## src/rtl/data_mem_ctrl.sv

```systemverilog
// data_mem_ctrl: wait-stated data memory with byte/halfword/word access, fault detection and pipeline freeze
module data_mem_ctrl #(
  parameter int DATA_LEN    = 32,
  parameter int ADDRESS_LEN = 32,
  parameter int MEM_DEPTH   = 64,
  parameter int BASE_ADDR   = 1024,
  parameter int WAIT_STATES = 2
) (
  input  logic                   clk,
  input  logic                   rst,
  input  logic [ADDRESS_LEN-1:0] ALU_Res,
  input  logic [DATA_LEN-1:0]    Val_Rm,
  input  logic                   MEM_W_EN,
  input  logic                   MEM_R_EN,
  input  logic [1:0]             SIZE,
  input  logic                   SIGNED,
  output logic [DATA_LEN-1:0]    MEM_OUT,
  output logic                   READY,
  output logic                   FREEZE,
  output logic                   ADDR_ERR
);
  typedef enum logic [1:0] {IDLE, WAIT, ACCESS} state_t;
  localparam int IW = $clog2(MEM_DEPTH);
  localparam logic [ADDRESS_LEN-1:0] LO = ADDRESS_LEN'(BASE_ADDR);
  localparam logic [ADDRESS_LEN-1:0] HI = ADDRESS_LEN'(BASE_ADDR + 4 * MEM_DEPTH);
  state_t state, nxt;
  logic [3:0] cnt, be;
  logic [ADDRESS_LEN-1:0] addr_q, a, off;
  logic [DATA_LEN-1:0] data_q, d, word, wd, ld;
  logic [1:0] size_q, sz;
  logic sgn_q, we_q, sg, we, req, idle, fault, go;
  logic [7:0] b8;
  logic [15:0] h16;
  logic [IW-1:0] idx;
  logic [DATA_LEN-1:0] mem [MEM_DEPTH];
  assign req = MEM_W_EN | MEM_R_EN;
  assign FREEZE = req && state != ACCESS;
  // In IDLE the live inputs are decoded so a zero-wait access can complete straight from the request
  always_comb begin
    idle  = state == IDLE;
    a     = idle ? ALU_Res : addr_q;
    d     = idle ? Val_Rm : data_q;
    sz    = idle ? SIZE : size_q;
    sg    = idle ? SIGNED : sgn_q;
    we    = idle ? MEM_W_EN : we_q;
    off   = a - LO;
    idx   = IW'(off >> 2);
    fault = a < LO || a >= HI || sz == 2'b11 || (sz == 2'b01 && a[0]) || (sz == 2'b10 && a[1:0] != 2'b00);
    word  = mem[idx];
    b8    = word[8 * a[1:0] +: 8];
    h16   = a[1] ? word[31:16] : word[15:0];
    ld    = fault ? '0 : sz == 2'b00 ? {{24{sg & b8[7]}}, b8} : sz == 2'b01 ? {{16{sg & h16[15]}}, h16} : word;
    wd    = sz == 2'b00 ? {4{d[7:0]}} : sz == 2'b01 ? {2{d[15:0]}} : d;
    be    = sz == 2'b00 ? 4'b0001 << a[1:0] : sz == 2'b01 ? (a[1] ? 4'b1100 : 4'b0011) : 4'b1111;
    nxt   = idle ? (req ? (WAIT_STATES > 0 ? WAIT : ACCESS) : IDLE) : state == WAIT ? (cnt == 4'd0 ? ACCESS : WAIT) : IDLE;
    go    = nxt == ACCESS;
  end
  always_ff @(posedge clk or posedge rst)
    if (rst) begin
      state    <= IDLE;
      cnt      <= '0;
      READY    <= 1'b0;
      ADDR_ERR <= 1'b0;
      MEM_OUT  <= '0;
      addr_q   <= '0;
      data_q   <= '0;
      size_q   <= '0;
      sgn_q    <= 1'b0;
      we_q     <= 1'b0;
    end else begin
      state    <= nxt;
      READY    <= go;
      ADDR_ERR <= go && fault;
      if (go && (fault || !we)) MEM_OUT <= ld;
      if (idle && req) begin
        addr_q <= ALU_Res;
        data_q <= Val_Rm;
        size_q <= SIZE;
        sgn_q  <= SIGNED;
        we_q   <= MEM_W_EN;
        cnt    <= 4'(WAIT_STATES > 0 ? WAIT_STATES - 1 : 0);
      end else if (state == WAIT && cnt != 4'd0) cnt <= cnt - 4'd1;
    end
  // The store commits on the edge leaving ACCESS, so a reset during the access suppresses it
  always_ff @(posedge clk)
    if (state == ACCESS && we_q && !fault)
      for (int b = 0; b < 4; b++)
        if (be[b]) mem[idx][8*b +: 8] <= wd[8*b +: 8];
endmodule

```

## config.mk

```make
export PLATFORM = ihp-sg13g2
export DESIGN_NAME = data_mem_ctrl
export DESIGN_NICKNAME = d
export VERILOG_FILES = /design/src/rtl/data_mem_ctrl.sv
export SDC_FILE = /design/constraint.sdc
export NUM_CORES = 2
export LEC_CHECK = 0
export ABC_AREA = 1
export ABC_CLOCK_PERIOD_IN_PS = 2200
export BUFFER_PORTS_ARGS = -buffer_cell sg13g2_buf_2
export CORE_ASPECT_RATIO = 0.75
export CORE_MARGIN = 20
export CORE_UTILIZATION = 55
export CTS_CLUSTER_SIZE = 8
export DETAILED_ROUTE_END_ITERATION = 10
export PLACE_DENSITY = 0.75
export SYNTH_ARGS = -nofsm -noshare
export SYNTH_HDL_FRONTEND = slang
export SYNTH_SLANG_ARGS = --single-unit
```

## constraint.sdc

```tcl
create_clock -name clk -period 2.2 [get_ports clk]
set_clock_uncertainty 0.05 [all_clocks]
set_input_delay 0.33 -clock clk [delete_from_list [all_inputs] [get_ports clk]]
set_output_delay 0.33 -clock clk [all_outputs]
set_load 0.005 [all_outputs]
```

=== Yosys cells after proc, flatten, opt, wreduce, memory -nomap -nowiden ===
Memory sizes are Yosys's and may differ from the RTL's.
Index checks and enable logic that the tools add are counted.

* Add/sub/neg operators: 2
* Order comparisons: 2
* Eq/ne operators: 7
* Shift operators: 2
* Mux-type cells: 32
* Bitwise operators: 3
* Reductions and logical operators: 22

{| class="wikitable"
|+ Operators with widths
! cell !! number
|-
| $mux 32 || 7
|-
| $ge 32x11->1 const B || 1
|-
| $lt 32x11->1 const B || 1
|-
| $shiftx 32x6->8 || 1
|-
| $mux 4 || 5
|-
| $mux 16 || 1
|-
| $mux 1 || 15
|-
| $logic_and 1x1->1 || 9
|-
| $eq 2x2->1 const B || 4
|-
| $mux 2 || 4
|-
| $sub 8x1->8 const B || 1
|-
| $logic_or 1x1->1 || 5
|-
| $eq 2x1->1 const B || 2
|-
| $logic_not 2->1 || 2
|-
| $logic_not 4->1 || 1
|-
| $reduce_bool 2->1 || 2
|-
| $reduce_bool 4->1 || 1
|-
| $shl 1x2->4 const A || 1
|-
| $sub 4x1->4 const B || 1
|-
| $and 1x1->1 || 2
|-
| $logic_not 1->1 || 2
|-
| $ne 2x2->1 const B || 1
|-
| $or 1x1->1 || 1
|}

* Register bits: 108
* RAM bits: 2048
* Input port bits: 71
* Word-level logic and storage cells: 81
* Memories: 1

{| class="wikitable"
|+ Memories
! name !! depth !! width !! read ports !! clocked after memory_dff !! write ports !! line !! source
|-
| mem || 64 || 32 || 1 || 0 || 1 || 35 || <nowiki>logic [DATA_LEN-1:0] mem [MEM_DEPTH];</nowiki>
|}

=== Longest topological paths before layout ===
* Depth after elaboration: 11
* Mapped depth: 28
* Mapped depth without buffers: 21

=== Worst setup path before layout ===
OpenSTA, ideal clock, no wires.

* Path type: reg-to-reg
* Start point: register READY (netlist name)
* End point: register MEM_OUT[15]
* Data arrival time: 1.841 ns
* Data required time: 2.033 ns
* Setup slack: 0.192 ns
* Stages on the path, launching flop included: 28
* Buffers on the path: 8
* Period minus slack after synthesis: 2.008 ns
* Cell sequence: dfrbpq_1 -> buf_8 -> nor2_2 -> buf_16 -> inv_8 -> nand2_1 -> nand2_1 -> buf_4 -> nor2_2 -> buf_4 -> nand2_2 -> buf_8 -> buf_16 -> o21ai_1 -> nor2_2 -> nand2_1 -> nand2_1 -> nand2_2 -> nor2_1 -> a21oi_1 -> nor2_2 -> nand2_2 -> nand3_1 -> buf_8 -> buf_16 -> nand2_2 -> nand2_1 -> nand2_2

{| class="wikitable"
|+ RTL lines
! item !! line !! source
|-
| end signal, assigned || 74 || <nowiki>if (go && (fault || !we)) MEM_OUT <= ld;</nowiki>
|-
| end, declared || 17 || <nowiki>output logic [DATA_LEN-1:0] MEM_OUT,</nowiki>
|}

=== Worst setup path after layout ===
* Start point: register state[0]
* End point: register ADDR_ERR

* Longest elaborated chain between the ends: 8
* Elaborated cells between the ends (all ways): 20

{| class="wikitable"
|+ Ends and longest elaborated chain
! item !! line !! source
|-
| start, declared || 26 || <nowiki>state_t state, nxt;</nowiki>
|-
| start signal, assigned || 71 || <nowiki>state <= nxt;</nowiki>
|-
| $logic_not 2->1 || 40 || <nowiki>idle = state == IDLE;</nowiki>
|-
| $mux 32 || 41 || <nowiki>a = idle ? ALU_Res : addr_q;</nowiki>
|-
| $lt 32x11->1 / $ge 32x11->1 (equally long branches) || 48 || <nowiki>fault = a < LO || a >= HI || sz == 2'b11 || (sz == 2'b01 && a[0]) || (sz == 2'b10 && a[1:0] != 2'b00);</nowiki>
|-
| $logic_or 1x1->1 (4 in series) || 48 ||
|-
| $logic_and 1x1->1 (*) || 73 || <nowiki>ADDR_ERR <= go && fault;</nowiki>
|-
| end signal, assigned || 73 ||
|-
| end, declared || 20 || <nowiki>output logic ADDR_ERR</nowiki>
|}

Mark *: on every way between the ends. The rest lies on a longest branch, timed or not.
A chain may end at the register's enable or synchronous reset.

==> flow_summary.yaml <==
global_route:
  grt_pass1_wl_mm: 744
  use_metal4: 0.0125
  grt_util_all_layers: 0.158
  metal3_usage: 0.275
  metal2_usage: 0.345
  grt_max_degree: 17
  grt_most_used_layer: "Metal2"
  grt_pass1_vias: 90700
  grt_overflow: 0
  antenna_found_initial: 1
final_layout:
  area_growth_syn_to_layout_pct: 23.3
  stdcell_count: 14800
  finalNetCount: 14800
  fin_area_um2: 242000
  drive_gt1_frac: 0.188
cts:
  numCtsBuffers: 351
  cts_num_sinks: 2155
  clock_latency_ns: 0.47
  path_clk_slew_ns: 0.02
  root_buffer: "buf_16"
  clock_path_buffers: 4
  htree_num_levels: 6
  cts_tree: "built"
timing:
  hold_viol_final: 0
  fin_ws_ns: -0.554
  drv_fanout: 1
  setup_viol: 2081
  slew_viol_final: 0
  max_freq_ghz: 0.363
  tightestPinTransition_ns: 0.494
  relSlewSlack: 0.803
  post-route-min-period_ns: 2.75
  holdWs_ns: 0.234
  rsz0062_at_grt: "yes"
  fin_setup_tns_ns: -531.97
  period_share: 1.25
die:
  num_rows: 136
  die_y_um: 557
  die_w_um: 730
  core_um2: 354000
  num_io_pins: 106
  die_area_um2: 406000
  n_tap_cell: 0
  start_util: 0.553
place:
  place_area_um2: 218000
  gp_congestion: 0.571
  dpl.hpwl_mm: 402
  port_buffers: 105
  dp.cells: 14200
  preCtsSetupSlack_ns: -0.890
detailed_routing:
  drc: 0
  vias: 94100
  vias_per_cell: 6.37
  ant_nets: 0
  dr.pass1.iters: 5
  routed_wl_mm: 526
  drtIter0Drc: 7928
  wl_per_cell_um: 35.6
power_and_ir_drop:
  leakagePower_nw: 9190
  ir_drop_v: 0.0306
  intPower_mw: 98.6
  clock_power_share: 0.280
  power.switching_mw: 40.4
  swShare: 0.291
  power_frac_comb: 0.331
  powerDensity_nw_per_um2: 575
  seqPwrFrac: 0.390
worst_setup_path:
  cp_top_family: "buffers and inverters"
  cpPeakStageDelay_ns: 0.18
  cp.required_ns: 2.49
  cpMostUsedCell: "buf_1"
  critPathMaxFanout: 5
  cp-start-kind: "register"
  slowest_stage: "dfrbpq_2"
  path_buf_inv: 25
  arrival_ns: 3.04
  worstSetupPathType: "register to register"
  worstSetupEndpointType: "register"
run_status:
  outcome: "finished with violations"
  violations: "fanout limit, setup timing"
synthesis:
  synth_warnings: 1
  postSynthAreaPerCell_um2: 18.2
  synth_top_cell_by_area: "dfrbpq_1"
  synth_area_um2: 196000
  synth_top_flop_cell: "dfrbpq_1"
  synth_area_leaders: "dfrbpq_1, nand2_1, o21ai_1, buf_16, buf_8"
  synth_cell_types: 35
  synth.yosys.seq_area_share: 0.538
  synth_seq_cells: 2155
  synthTopCellsByCount: "nand2_1, o21ai_1, dfrbpq_1, a22oi_1, buf_8"
  yosysMostFrequentCell: "nand2_1"
  synthDominantCellAreaShare: 0.538
  netlist_instances: 10800
min_path:
  hold_class: "register to register"
run:
  cap_viol_max_count: 0
flip-flops by register name, summed over array words and instances (netlist names):
name and flops:
mem 2048, MEM_OUT 32, addr_q 32, data_q 32
cnt 4, size_q 2, ADDR_ERR 1, READY 1
sgn_q 1, state 1, we_q 1
worst reg2reg max path, delay by kind of cell, from the launching register on:
family	cells	stage delay, ns
AO/OA/AOI/OAI	2	0.15
AND/OR/NAND/NOR	5	0.41
buffers and inverters	25	1.84
flip-flops	1	0.18
cells by family after synthesis:
| group | share of synthesized area |
|---|---|
| and+or+nand+nor | 0.174 |
| DFF | 0.538 |
| AOI/OAI and AO/OA | 0.149 |
| other | 0.0000370 |
| muxes | 0.000833 |
| buffers and inverters | 0.138 |
power by group through the flow:
stage	combinational [mW]	clock, mW	sequential, mW
3_5_place_dp	42.3	0	54.6
4_1_cts	43.9	38.5	54.2
3_3_place_gp	41.9	0	54.5
6_report	46.0	38.9	54.2
2_1_floorplan	16.4	0	54.5
5_1_grt	47.6	40.0	54.2
final timing paths:
path / from / endpoint / slack [ns] / cells past startpoint
setup / recovery: state[0] / ADDR_ERR / -0.55 / 32
hold / removal: mem[46][10] / mem[46][10] / 0.23 / 2
setup reg to reg: state[0] / ADDR_ERR / -0.55 / 32
hold reg to reg: mem[46][10] / mem[46][10] / 0.23 / 2
max in group asynchronous: rst / MEM_OUT[10] / 0.88 / 5
min in group asynchronous: rst / data_q[26] / 0.48 / 3
through the flow:
| stage | total power, mW | utilization |
|---|---|---|
| after global placement | 96.4 | 0.616 |
| final | 139 | 0.682 |
| after floorplan | 70.9 | - |
| after global routing | 142 | 0.682 |
| after CTS | 137 | 0.675 |
| after detailed placement | 96.9 | 0.616 |
routing by layer:
layer   wire (um)  share of wire
Metal2     230000           0.44
Metal3     246000           0.47
Metal4      41300          0.078
Metal5       8260          0.016
placed cells by master, fill, tap and decap left out, types with 30 or more instances in the layout:
cell type	synthesis	layout
a21oi_1	147	122
a21oi_2	8	33
a221oi_1	40	40
a22oi_1	657	657
and2_1	58	50
buf_1	242	825
buf_16	285	486
buf_2	85	509
buf_4	141	600
buf_8	363	573
dfrbpq_1	2155	2154
dlygate4sd3_1	0	69
inv_1	166	160
nand2_1	2897	2819
nand2_2	295	373
nand3_1	184	184
nand4_1	142	142
nor2_1	244	201
nor2_2	98	141
nor2b_1	215	211
nor4_1	38	30
o21ai_1	2208	2208
tiehi	1	2048
cell type report:
class                           instances  area [um^2]
Clock buffer                          394        17900
Antenna cell                            4         21.8
Timing Repair Buffer                 2668        38100
Sequential cell                      2155       106000
Multi-Input combinational cell       7319        64200
Fill cell                           15200       113000
Inverter                              178         1050
Tie cell                             2048        14900
repair_timing:
action                      CTS  global route
setup buffers                88            77
hold endpoints to repair     69             0
hold buffers                 69             0
setup endpoints to repair  2080          2080
pin swaps                    62            74
resized for setup           230           241
Power figures use the tool's default switching activity.
